### config.mk
export PLATFORM = asap7
export DESIGN_NAME = serial_word_loader_flat
export DESIGN_NICKNAME = d
export VERILOG_FILES = /design/src/rtl/serial_word_loader_pkg.sv /design/src/rtl/serial_word_loader_if.sv /design/src/rtl/swl_bit_counter.sv /design/src/rtl/serial_word_loader.sv /design/src/flat_wrapper.sv
export SDC_FILE = /design/constraint.sdc
export NUM_CORES = 1
export LEC_CHECK = 0
export ABC_AREA = 1
export BUFFER_PORTS_ARGS = -buffer_cell BUFx2_ASAP7_75t_R
export CAP_MARGIN = 25
export CORE_MARGIN = 1.5
export CORE_UTILIZATION = 48
export CORNER = BC
export DETAILED_ROUTE_END_ITERATION = 6
export PLACE_DENSITY = 0.75
export SLEW_MARGIN = 25
export SYNTH_ARGS = -nofsm -noshare
export SYNTH_HDL_FRONTEND = slang
export SYNTH_SLANG_ARGS = --single-unit
### constraint.sdc
# times in ps, capacitances in fF
create_clock -name clk -period 110 [get_ports clk]
set_input_delay 5.5 -clock clk [delete_from_list [all_inputs] [get_ports clk]]
set_output_delay 5.5 -clock clk [all_outputs]
set_load 5 [all_outputs]
### src/rtl/serial_word_loader_pkg.sv
// ---------------------------------------------------------------------------
// serial_word_loader_pkg
//
// Shared definitions for the serial word loader slice:
//   state_t        : FSM state encoding (IDLE / SHIFT / PARITY)
//   DEFAULT_WIDTH  : default number of bits per assembled word
//   cnt_width()    : width of a counter able to hold 0..WIDTH
// ---------------------------------------------------------------------------
package serial_word_loader_pkg;

    typedef enum logic [1:0] {
        IDLE   = 2'd0,
        SHIFT  = 2'd1,
        PARITY = 2'd2
    } state_t;

    localparam int DEFAULT_WIDTH = 4;

    // The bit counter must represent every value from 0 up to WIDTH.
    function automatic int cnt_width(input int width);
        return $clog2(width + 1);
    endfunction

endpackage

### src/rtl/serial_word_loader_if.sv
// ---------------------------------------------------------------------------
// serial_word_loader_if
//
// Bundles the serial input side and the parallel output side of the loader.
//   clear      : synchronous abort of the partial word   (master -> slave)
//   din        : serial data bit                          (master -> slave)
//   din_valid  : din qualifier                            (master -> slave)
//   word       : last completed word                      (slave -> master)
//   word_valid : one-cycle load strobe                    (slave -> master)
//   busy       : a partial word is held                   (slave -> master)
//   bit_cnt    : bits accepted into the current word      (slave -> master)
//   parity_err : parity failure pulse, only when SERIAL_WORD_LOADER_PARITY_EN
//                is defined                               (slave -> master)
// ---------------------------------------------------------------------------
interface serial_word_loader_if
    import serial_word_loader_pkg::*;
#(
    parameter int WIDTH = DEFAULT_WIDTH,
    parameter int CNT_W = cnt_width(WIDTH)
);

    logic             clear;
    logic             din;
    logic             din_valid;
    logic [WIDTH-1:0] word;
    logic             word_valid;
    logic             busy;
    logic [CNT_W-1:0] bit_cnt;
`ifdef SERIAL_WORD_LOADER_PARITY_EN
    logic             parity_err;
`endif

    modport master (
        output clear,
        output din,
        output din_valid,
        input  word,
        input  word_valid,
        input  busy,
`ifdef SERIAL_WORD_LOADER_PARITY_EN
        input  parity_err,
`endif
        input  bit_cnt
    );

    modport slave (
        input  clear,
        input  din,
        input  din_valid,
        output word,
        output word_valid,
        output busy,
`ifdef SERIAL_WORD_LOADER_PARITY_EN
        output parity_err,
`endif
        output bit_cnt
    );

endinterface

### src/rtl/swl_bit_counter.sv
// ---------------------------------------------------------------------------
// swl_bit_counter
//
// Counts accepted serial bits of the current word.
//   clk   : system clock
//   reset : synchronous active-high reset
//   inc   : a bit is accepted this cycle
//   clr   : abort, return count to zero
//   count : bits accepted so far (0..WIDTH-1)
//   last  : the next accepted bit completes the word
// ---------------------------------------------------------------------------
module swl_bit_counter #(
    parameter int WIDTH = 4,
    parameter int CNT_W = 3
) (
    input  logic             clk,
    input  logic             reset,
    input  logic             inc,
    input  logic             clr,
    output logic [CNT_W-1:0] count,
    output logic             last
);

    logic [CNT_W-1:0] r_count;

    // Count accepted bits; wrap to zero on the bit that completes the word
    // so a back-to-back bit in the strobe cycle is counted as bit 0.
    always_ff @(posedge clk) begin
        if (reset || clr) begin
            r_count <= '0;
        end else if (inc) begin
            if (last) begin
                r_count <= '0;
            end else begin
                r_count <= r_count + CNT_W'(1);
            end
        end
    end

    assign last  = (r_count == CNT_W'(WIDTH - 1));
    assign count = r_count;

endmodule

### src/rtl/serial_word_loader.sv
// ---------------------------------------------------------------------------
// serial_word_loader (top)
//
// Serial-to-parallel front end: shifts in WIDTH bits LSB first under
// din_valid and presents the word with a one-cycle load strobe meant to
// drive a register enable.
//   clk   : system clock, all state on rising edge
//   reset : synchronous active-high reset
//   bus   : serial_word_loader_if.slave (clear, din, din_valid, word,
//           word_valid, busy, bit_cnt [, parity_err])
//
// Optional feature: define SERIAL_WORD_LOADER_PARITY_EN to require an extra
// even-parity bit after each word; failing words raise parity_err instead
// of word_valid.
// ---------------------------------------------------------------------------
module serial_word_loader
    import serial_word_loader_pkg::*;
#(
    parameter int WIDTH = DEFAULT_WIDTH
) (
    input  logic                clk,
    input  logic                reset,
    serial_word_loader_if.slave bus
);

    localparam int CNT_W = cnt_width(WIDTH);

    state_t           r_state;
    logic [WIDTH-1:0] r_shreg;
    logic [WIDTH-1:0] r_word;
    logic             r_word_valid;
`ifdef SERIAL_WORD_LOADER_PARITY_EN
    logic             r_parity_err;
`endif

    logic [WIDTH-1:0] w_shifted;
    logic             w_accept;
    logic             w_last;
    logic [CNT_W-1:0] w_count;

    // New bits enter at the MSB so that after WIDTH shifts the first bit
    // received sits at bit 0.
    assign w_shifted = {bus.din, r_shreg[WIDTH-1:1]};

    // Data bits are only counted outside the parity slot.
    assign w_accept = bus.din_valid && !bus.clear &&
                      ((r_state == IDLE) || (r_state == SHIFT));

    swl_bit_counter #(
        .WIDTH (WIDTH),
        .CNT_W (CNT_W)
    ) u_bit_counter (
        .clk   (clk),
        .reset (reset),
        .inc   (w_accept),
        .clr   (bus.clear),
        .count (w_count),
        .last  (w_last)
    );

    // Main FSM plus shift register and registered outputs. Strobes default
    // low every cycle so they last exactly one cycle; clear drops the
    // partial word but keeps the last completed word visible.
    always_ff @(posedge clk) begin
        if (reset) begin
            r_state      <= IDLE;
            r_shreg      <= '0;
            r_word       <= '0;
            r_word_valid <= 1'b0;
`ifdef SERIAL_WORD_LOADER_PARITY_EN
            r_parity_err <= 1'b0;
`endif
        end else begin
            r_word_valid <= 1'b0;
`ifdef SERIAL_WORD_LOADER_PARITY_EN
            r_parity_err <= 1'b0;
`endif
            if (bus.clear) begin
                r_state <= IDLE;
                r_shreg <= '0;
            end else if (bus.din_valid) begin
                case (r_state)
                    IDLE: begin
                        r_shreg <= w_shifted;
                        r_state <= SHIFT;
                    end
                    SHIFT: begin
                        r_shreg <= w_shifted;
                        if (w_last) begin
`ifdef SERIAL_WORD_LOADER_PARITY_EN
                            r_state      <= PARITY;
`else
                            r_word       <= w_shifted;
                            r_word_valid <= 1'b1;
                            r_state      <= IDLE;
`endif
                        end
                    end
`ifdef SERIAL_WORD_LOADER_PARITY_EN
                    PARITY: begin
                        // The candidate word is complete in r_shreg; din is p.
                        if ((^r_shreg ^ bus.din) == 1'b0) begin
                            r_word       <= r_shreg;
                            r_word_valid <= 1'b1;
                        end else begin
                            r_parity_err <= 1'b1;
                        end
                        r_state <= IDLE;
                    end
`endif
                    default: begin
                        r_state <= IDLE;
                    end
                endcase
            end
        end
    end

    assign bus.word       = r_word;
    assign bus.word_valid = r_word_valid;
    assign bus.busy       = (r_state != IDLE);
    assign bus.bit_cnt    = w_count;
`ifdef SERIAL_WORD_LOADER_PARITY_EN
    assign bus.parity_err = r_parity_err;
`endif

endmodule

### src/flat_wrapper.sv
// flat-port wrapper written by rule: the top's interface ports become plain ports
module serial_word_loader_flat import serial_word_loader_pkg::*;
#(
    parameter int WIDTH = DEFAULT_WIDTH
)
  (clk, reset, bus_clear, bus_din, bus_din_valid, bus_word, bus_word_valid, bus_busy, bus_bit_cnt);
  serial_word_loader_if #(.WIDTH(WIDTH)) bus_i ();
  input  logic clk;
  input  logic reset;
  input wire logic [$bits(bus_i.clear)-1:0] bus_clear;
  input wire logic [$bits(bus_i.din)-1:0] bus_din;
  input wire logic [$bits(bus_i.din_valid)-1:0] bus_din_valid;
  output wire logic [$bits(bus_i.word)-1:0] bus_word;
  output wire logic [$bits(bus_i.word_valid)-1:0] bus_word_valid;
  output wire logic [$bits(bus_i.busy)-1:0] bus_busy;
  output wire logic [$bits(bus_i.bit_cnt)-1:0] bus_bit_cnt;
  assign bus_i.clear = bus_clear;
  assign bus_i.din = bus_din;
  assign bus_i.din_valid = bus_din_valid;
  assign bus_word = bus_i.word;
  assign bus_word_valid = bus_i.word_valid;
  assign bus_busy = bus_i.busy;
  assign bus_bit_cnt = bus_i.bit_cnt;
  serial_word_loader #(.WIDTH(WIDTH)) u_core (.clk(clk), .reset(reset), .bus(bus_i));
endmodule
---- Word-level counts from Yosys, hierarchy flattened ----
Index checks and enable logic that the tools add are counted.
operators by class
  bitwise operators ....................... 3
  equality and inequality tests ........... 3
  add/sub/neg operators ................... 1
  shift operators ......................... 0
  $lt $le $gt $ge ......................... 0
  multiply operators ...................... 0
  div/mod/pow operators ................... 0
  mux-type cells .......................... 4
  reductions and logical operators ........ 13
operator list
  kind                 number
  $pmux 2 s2           1
  $reduce_and 2->1     2
  $reduce_and 4->1     1
  $reduce_or 2->1      2
  $reduce_or 4->1      1
  $add 3x1->3 const B  1
  $eq 3x2->1 const B   1
  $mux 3               1
  $not 1->1            3
  $eq 2x1->1 const B   1
  $logic_and 1x1->1    2
  $logic_not 2->1      1
  $logic_or 1x1->1     2
  $mux 2               1
  $ne 2x2->1 const B   1
  $reduce_bool 2->1    1
  $logic_not 1->1      1
  $mux 1               1
word-level totals
  input bits .............................. 5
  output and inout bits ................... 9
  memories kept ........................... 0
  word-level logic and storage cells ...... 29
  bits in writable memories ............... 0
  memory bits (read-only) ................. 0
  bits in registers ....................... 14
  latch bits .............................. 0

---- Depth between registers and ports, before layout ----
Gate-level depths: netlist of the first run.
  depth after elaboration ................. 3
  mapped depth ............................ 5
  mapped depth without buffers ............ 5

---- By module ----
A second synthesis of the first run with hierarchy kept.
unflattened totals
  cell total of the unflattened synthesis .. 66
  area, all modules ....................... 8.908 µm²
modules (own cells, without submodules)
  module              seq. area each (µm²)  cells an instance  times used  area an instance (µm²)
  serial_word_loader  2.624                 50                 1           6.823
  swl_bit_counter     0.875                 16                 1           2.085

---- Least setup slack after synthesis of the first run ----
OpenSTA, ideal clock, no wires.
  path type ............................... flip-flop to flip-flop
  start point ............................. reg u_core.u_bit_counter.r_count[0], in the netlist u_core.u_bit_counter.count[0]
  end point ............................... reg u_core.r_state[0]
  setup time .............................. 15.1 ps
  path slack .............................. -17.1 ps
  arrival ................................. 112.0 ps
  required time ........................... 94.9 ps
  period minus slack after synthesis ...... 127.1 ps
  buffers on the path ..................... 0
  stages on the path, launching flop included .. 4
  path through ............................ DFFHQNx1 INVx2 NAND3x2 OA21x2
between the ends
  longest elaborated chain between the ends .. 3
RTL lines
  element                     RTL line                  RTL
  from (decl)                 swl_bit_counter.sv:24     logic [CNT_W-1:0] r_count;
  from (signal assigned)      swl_bit_counter.sv:35     r_count <= r_count + CNT_W'(1);
  $eq 3x2->1                  swl_bit_counter.sv:40     assign last = (r_count == CNT_W'(WIDTH - 1));
  $ne 2x2->1 (no line)        --
  $reduce_and 2->1 (no line)  --
  to (signal assigned)        serial_word_loader.sv:66  r_state <= IDLE;
  to (signal assigned)        serial_word_loader.sv:79  r_state <= IDLE;
  to (signal assigned)        serial_word_loader.sv:85  r_state <= SHIFT;
  to (decl)                   serial_word_loader.sv:28  state_t r_state;
Every way passes these cells.
A chain may end at the register's enable or synchronous reset.

---- Worst setup path in the final report of the first run ----
  start point ............................. reg u_core.u_bit_counter.r_count[1], in the netlist u_core.u_bit_counter.count[1]
  end point ............................... out bus_bit_cnt[1]
RTL lines
  element    RTL line            RTL
  to (decl)  flat_wrapper.sv:16  output wire logic [$bits(bus_i.bit_cnt)-1:0] bus_bit_cnt;
No word-level cell between the ends.

==> results.sh, run 1 <==
export IMPL_ys_flop_type="DFFHQNx1"
export IMPL_maxSlewHeadroom=0.9034
export IMPL_cts_buffers=3
export IMPL_pre_cts_ws_ps=-6.006
export IMPL_place_hpwl_microns=117.5
export IMPL_clockBufferDepth=2
export IMPL_pwr_share_comb=0.144
export IMPL_pwr_share_clk=0.349
export IMPL_crit_chain="INVx4 -> BUFx6f -> BUFx6f"
export IMPL_switching_share=0.2571
export IMPL_max_freq_mhz=8311
export IMPL_dieWidth_microns=7.343
export IMPL_violations="negative setup slack"
export IMPL_p_leak_nw=8.702
export IMPL_initial_core_util=0.5175
export IMPL_yosysWarningCount=1
export IMPL_synth_seq_cells=12
export IMPL_critPathLaunchType="flop"
export IMPL_finalClockSkew_ps=1.730
export IMPL_via_per_inst=4.984
export IMPL_syn_to_final_growth_pct=41.87
export IMPL_io_pin_count=14
export IMPL_routed_wl_microns=157
export IMPL_post_route_min_period_ps=120.3
export IMPL_slew_viol_final=0
export IMPL_cpPeakStageDelay_ps=49
export IMPL_cp_data_required_time_ps=105
export IMPL_final_hold_viol_count=0
export IMPL_synth_top_area_share=0.3865
export IMPL_die_area_sq_um=53.92
export IMPL_tritoncts="done"
export IMPL_grt_overflow_total=0
export IMPL_htreeDepth=1
export IMPL_path_delay_family="flip-flops"
export IMPL_nets=99
export IMPL_max_slew_worst_pin_slew_ps=30.91
export IMPL_crit_type="reg2out"
export IMPL_min_delay_path_class="in2reg"
export IMPL_outcome="finished, violations left"
export IMPL_grt_pass1_wl_microns=275
export IMPL_yosys_cell_count_top_type="DFFHQNx1"
export IMPL_drcViolationCount=0
export IMPL_power_frac_seq=0.506
export IMPL_layout_setup_ws_ps=-10.32
export IMPL_worstSkewPairLatency_ps=31
export IMPL_switchingPower_mw=0.08569
export IMPL_power_density_nw_per_um2=25950
export IMPL_fp_coreArea_sq_um=17.50
export IMPL_final_util=0.7342
export IMPL_async_flop_share=0
export IMPL_critical_path_buf_inv_count=3
export IMPL_ir_drop_mv=6.846
export IMPL_fillers=97
export IMPL_yosysUniqueCellTypes=18
export IMPL_fin_crit_sh=1.094
export IMPL_root_buffer="BUFx2"
export IMPL_netlist_area_sq_um=9.054
export IMPL_crit_fanout=2
export IMPL_endpoint_kind="primary output"
export IMPL_dr_pass1_iters=2
export IMPL_rsz0062_at_grt="yes"
export IMPL_crit_top_cell="BUFx6f"
export IMPL_grt_use_total=0.04322
export IMPL_synth_area_leader_cell="DFFHQNx1"
export IMPL_p_int_mw=0.2477
export IMPL_arrival_ps=115
export IMPL_antenna_diode_count=0
export IMPL_slowest_stage="DFFHQNx2"
export IMPL_first_global_vias=657
export IMPL_drtIter0Drc=6
export IMPL_die_y_microns=7.343
export IMPL_place_congestion=0.4804
export IMPL_rrSetupSlack_ps=-10
export IMPL_drive_gt1_frac=0.6344
export IMPL_syn_inst=63
export IMPL_detail_route_antenna_nets=0
export IMPL_grt_max_degree=8
export IMPL_num_rows=15
export IMPL_syn_num_nets=68
export IMPL_port_buffers=13
export IMPL_seq_area_frac_synth=0.3865
export IMPL_wl_per_cell_microns=1.276
export IMPL_max_cap_viol_count=0
export IMPL_clk_pin_slew_worst_paths_ps=17
export IMPL_syn_area_per_cell_sq_um=0.1437
export IMPL_synthTopCellsByArea="DFFHQNx1 (39%), OA21x2 (11%), NAND3x1 (7.1%)"
export IMPL_setup_violations=11
export IMPL_synth_common_cells="DFFHQNx1 (12), OA21x2 (10), INVx1 (6)"
export IMPL_vias=613
export IMPL_cts_sinks=12
==> layout make-up <==
| cell class | count | area, sq um | area share |
|---|---|---|---|
| inverters | 15 | 0.9623 | 0.07491 |
| clock buffers | 4 | 0.3353 | 0.02611 |
| flip-flops and latches | 12 | 3.528 | 0.2747 |
| multi-input cells | 35 | 4.549 | 0.3541 |
| well taps | 30 | 0.8748 | 0.06810 |
| repair buffers | 27 | 2.595 | 0.2020 |
==> kinds of logic (layout without fill, tap and decap cells) <==
group / count (synthesis) / after routing / share of synthesized area
flops: 12 / 12 / 0.3865
simple gates: 16 / 16 / 0.2738
buf+inv: 16 / 46 / 0.1111
compound gates: 19 / 19 / 0.2287
==> metal layers <==
layer	up-vias	GRT usage	wire length [microns]
M1	257	-	-
M5	0	0.03271	12
M3	24	0.07556	73
M2	323	0.08803	57
M4	9	0.01768	13
M7	-	0	0
M6	0	0	0
==> registers in the layout, indices dropped and copies added (netlist names) <==
register,flops
u_core.u_bit_counter.count,3
u_core.r_state,1
u_core.r_shreg,3
u_core.bus.word_valid,1
u_core.bus.word,4
==> power by group through the flow <==
stage | sequential, mW | clock (mW) | combinational, mW
after global placement | 0.176 | 0 | 0.0378
final | 0.169 | 0.117 | 0.0480
after floorplan | 0.176 | 0 | 0.0254
after detailed placement | 0.176 | 0 | 0.0378
after global routing | 0.169 | 0.122 | 0.0501
after CTS | 0.169 | 0.116 | 0.0468
==> through the flow <==
step	instance area (sq um)	hold slack, ps	setup TNS, ps	cells	power, mW
detailed placement	11.21	28.52	-29.37	109	0.2136
global route	12.85	6.055	-106.6	123	0.3406
global placement	11.21	29.31	-16.13	109	0.2135
finish	12.85	6.097	-73.48	123	0.3334
CTS	12.76	6.068	-66.01	123	0.3322
floorplan	9.127	11.07	-61.26	63	0.2011
==> tightest hold or removal path, cell delays in order <==
cell and delay (ps):
BUFx2 11, BUFx2 14, NAND3x1 12, AOI21x1 7
==> placed cells by master, fill, tap and decap left out <==
cell type,n
BUFx6f,6
INVx4,2
DFFHQNx2,2
BUFx4f,3
INVx2,2
NAND3x1,4
NAND3x2,1
INVx1,6
BUFx2,15
OA21x2,10
NAND2x1,2
BUFx3,7
NOR3x2,2
NOR2x2,2
OAI21x1,5
AND2x2,1
NAND2x2,1
AOI21x1,4
DFFHQNx1,10
INVx6,1
NOR2x1,1
AND3x1,2
INVx3,4
==> what timing repair did <==
item | in CTS | in global routing
endpoints found under the hold margin | 7 | 0
gates cloned | 0 | 0
endpoints found under the setup margin | 11 | 13
pin swaps | 1 | 1
setup buffers | 7 | 0
resized for setup | 15 | 3
hold buffers | 3 | 0
==> path summary, 6_finish.rpt <==
| path | start | to | cells after the start |
|---|---|---|---|
| setup / recovery | u_core.u_bit_counter.count[1] | bus_bit_cnt[1] | 3 |
| hold reg to reg | u_core.bus.word[2] | u_core.bus.word[2] | 3 |
| setup reg to reg | u_core.u_bit_counter.count[1] | u_core.u_bit_counter.count[1] | 5 |
| hold / removal | bus_din | u_core.bus.word[3] | 4 |
Power figures use the tool's default switching activity.
==> run 2: changes to the inputs <==
CORE_UTILIZATION = 47   (was 48)
PLACE_DENSITY = 0.74   (was 0.75)
SYNTH_HIERARCHICAL = 1   (was unset)
SYNTH_MINIMUM_KEEP_SIZE = 0   (was unset)
==> run 2 against run 1 <==
  * The run still ends with negative setup slack unresolved
  * Die area rose by 0.27%
  * Via count down 4.2%
  * Sequential power about the same
  * Highest routed layer unchanged
==> results.sh, run 2 <==
export IMPL_htreeDepth=1
export IMPL_dpl_instance_area_sq_um=11.15
export IMPL_initial_core_util=0.5091
export IMPL_outcome="finished, violations left"
export IMPL_nets=98
export IMPL_worstSkewPairLatency_ps=29
export IMPL_async_flop_share=0
export IMPL_netlist_area_sq_um=8.908
export IMPL_synth_seq_cells=12
export IMPL_synth_compound_area_frac=0.1702
export IMPL_min_delay_path_class="in2reg"
export IMPL_via_per_inst=4.851
export IMPL_max_slew_worst_pin_slew_ps=41.64
export IMPL_p_int_mw=0.2234
export IMPL_pwr_share_clk=0.289
export IMPL_yosysWarningCount=34
export IMPL_routed_wl_microns=132
export IMPL_synth_xor_area_frac=0
export IMPL_m3_length_microns=60
export IMPL_final_common_cell="BUFx2"
export IMPL_fin_crit_sh=1.161
export IMPL_setup_violations=10
export IMPL_syn_inst=66
export IMPL_vias=587
export IMPL_place_hpwl_microns=111.8
export IMPL_maxSlewHeadroom=0.8699
export IMPL_syn_area_per_cell_sq_um=0.1350
export IMPL_drcViolationCount=0
export IMPL_max_cap_viol_count=0
export IMPL_yosys_cell_count_top_type="INVx1"
export IMPL_power_density_nw_per_um2=25490
export IMPL_arrival_ps=151
export IMPL_detail_route_antenna_nets=0
export IMPL_grt_max_degree=9
export IMPL_finalClockSkew_ps=1.055
export IMPL_critPathLaunchType="flop"
export IMPL_cts_buffers=3
export IMPL_slew_viol_final=0
export IMPL_first_global_vias=581
export IMPL_place_congestion=0.4698
export IMPL_post_route_min_period_ps=127.7
export IMPL_wl_per_cell_microns=1.091
export IMPL_synth_comb_area_leader="simple AND/OR/NAND/NOR gates"
export IMPL_grt_overflow_total=0
export IMPL_clockBufferDepth=2
export IMPL_dr_wl_m4_microns=9
export IMPL_synth_area_leader_cell="DFFHQNx1"
export IMPL_grt_use_total=0.03584
export IMPL_seq_area_frac_synth=0.3928
export IMPL_io_pin_count=14
export IMPL_die_y_microns=7.353
export IMPL_grt_pass1_wl_microns=233
export IMPL_synth_common_cells="INVx1 (13), DFFHQNx1 (12), NAND2x1 (7)"
export IMPL_final_util=0.6817
export IMPL_cts_sinks=12
export IMPL_antenna_diode_count=0
export IMPL_switching_share=0.2652
export IMPL_ys_flop_type="DFFHQNx1"
export IMPL_synthAdderAreaFrac=0
export IMPL_pwr_share_comb=0.152
export IMPL_root_buffer="BUFx2"
export IMPL_synth_top_area_share=0.3928
export IMPL_m2_length_microns=58
export IMPL_hold_ws_ps=0.9501
export IMPL_drtIter0Drc=8
export IMPL_die_area_sq_um=54.07
export IMPL_ir_drop_mv=5.885
export IMPL_dr_pass1_iters=2
export IMPL_final_hold_viol_count=0
export IMPL_layout_setup_ws_ps=-17.73
export IMPL_crit_fanout=5
export IMPL_rsz0062_at_grt="yes"
export IMPL_num_rows=15
export IMPL_fp_coreArea_sq_um=17.50
export IMPL_fin_area_sq_um=11.93
export IMPL_port_buffers=13
export IMPL_syn_num_nets=71
export IMPL_synthSimpleGateAreaFrac=0.3011
export IMPL_layout_common_cells="BUFx2 (15), DFFHQNx1 (12), INVx1 (10), BUFx3 (9), NAND2x1 (7)"
export IMPL_crit_type="reg2reg"
export IMPL_p_leak_nw=7.709
export IMPL_violations="negative setup slack"
export IMPL_switchingPower_mw=0.08062
export IMPL_dieWidth_microns=7.353
export IMPL_max_freq_mhz=7829
export IMPL_syn_to_final_growth_pct=33.88
export IMPL_drive_gt1_frac=0.4835
export IMPL_endpoint_kind="flop"
export IMPL_largest_reg_flops=4
export IMPL_tritoncts="done"
export IMPL_cp_data_required_time_ps=133
export IMPL_setup_tns_final_ps=-94.21
export IMPL_clk_pin_slew_worst_paths_ps=15
export IMPL_yosysUniqueCellTypes=18
export IMPL_synthTopCellsByArea="DFFHQNx1 (39%), NOR2x2 (8.2%), OAI21x1 (7.9%)"
export IMPL_power_frac_seq=0.559
## run 2: per-stage QoR
step | setup slack (ps) | power [mW] | cells
floorplan | -32.94 | 0.2073 | 66
global placement | -27.38 | 0.2167 | 114
detailed placement | -29.18 | 0.2168 | 114
CTS | -19.53 | 0.3053 | 121
global route | -21.65 | 0.3123 | 121
finish | -17.73 | 0.3040 | 121
## run 2: what timing repair did
| action | in CTS | in global routing |
|---|---|---|
| setup endpoints to repair | 9 | 11 |
| setup buffers | 2 | 0 |
| gates resized for setup | 10 | 0 |
| endpoints found under the hold margin | 5 | 0 |
| hold buffers | 2 | 0 |
| pin swaps | 4 | 2 |
## run 2: path summary, 6_finish.rpt
| path | from | to | slack [ps] | depth (start not counted) |
|---|---|---|---|---|
| hold reg to reg | u_core/r_shreg[3] | u_core/r_shreg[3] | 39 | 1 |
| setup / recovery | u_core/u_bit_counter/count[0] | u_core/r_state[0] | -18 | 6 |
| setup reg to reg | u_core/u_bit_counter/count[0] | u_core/r_state[0] | -18 | 6 |
| hold / removal | reset | u_core/bus.word[3] | 1 | 3 |
## run 2: worst max-delay path, stage by stage (launching register included)
cell and delay (ps):
DFFHQNx1 47, INVx4 7, AND3x4 19, INVx3 7, NOR2x2 13, NAND2x1 10, AND3x1 19
## run 2: cells by family after synthesis
| group | after synthesis |
|---|---|
| DFF | 12 |
| buffers and inverters | 18 |
| and+or+nand+nor | 23 |
| AOI/OAI and AO/OA | 13 |
## run 2: cell type report
| type | instances | area (sq um) |
|---|---|---|
| Tap cell | 30 | 0.8748 |
| Sequential cell | 12 | 3.499 |
| Inverter | 16 | 0.9185 |
| Fill cell | 106 | 5.570 |
| Clock buffer | 3 | 0.2187 |
| Multi-Input combinational cell | 36 | 4.316 |
| Timing Repair Buffer | 24 | 2.100 |
## run 2: per-layer routing
metal | track usage | part of all wire
M2 | 0.07379 | 0.44
M3 | 0.06581 | 0.45
M4 | 0.01929 | 0.068
M5 | 0.01717 | 0.030
M6 | 0 | 0
M7 | 0 | 0
## run 2: power by group through the flow
stage               sequential, mW  clock [mW]  combinational [mW]
finish                       0.170      0.0879              0.0463
global route                 0.170      0.0945              0.0481
CTS                          0.170      0.0890              0.0466
detailed placement           0.176           0              0.0408
global placement             0.176           0              0.0407
floorplan                    0.176           0              0.0314
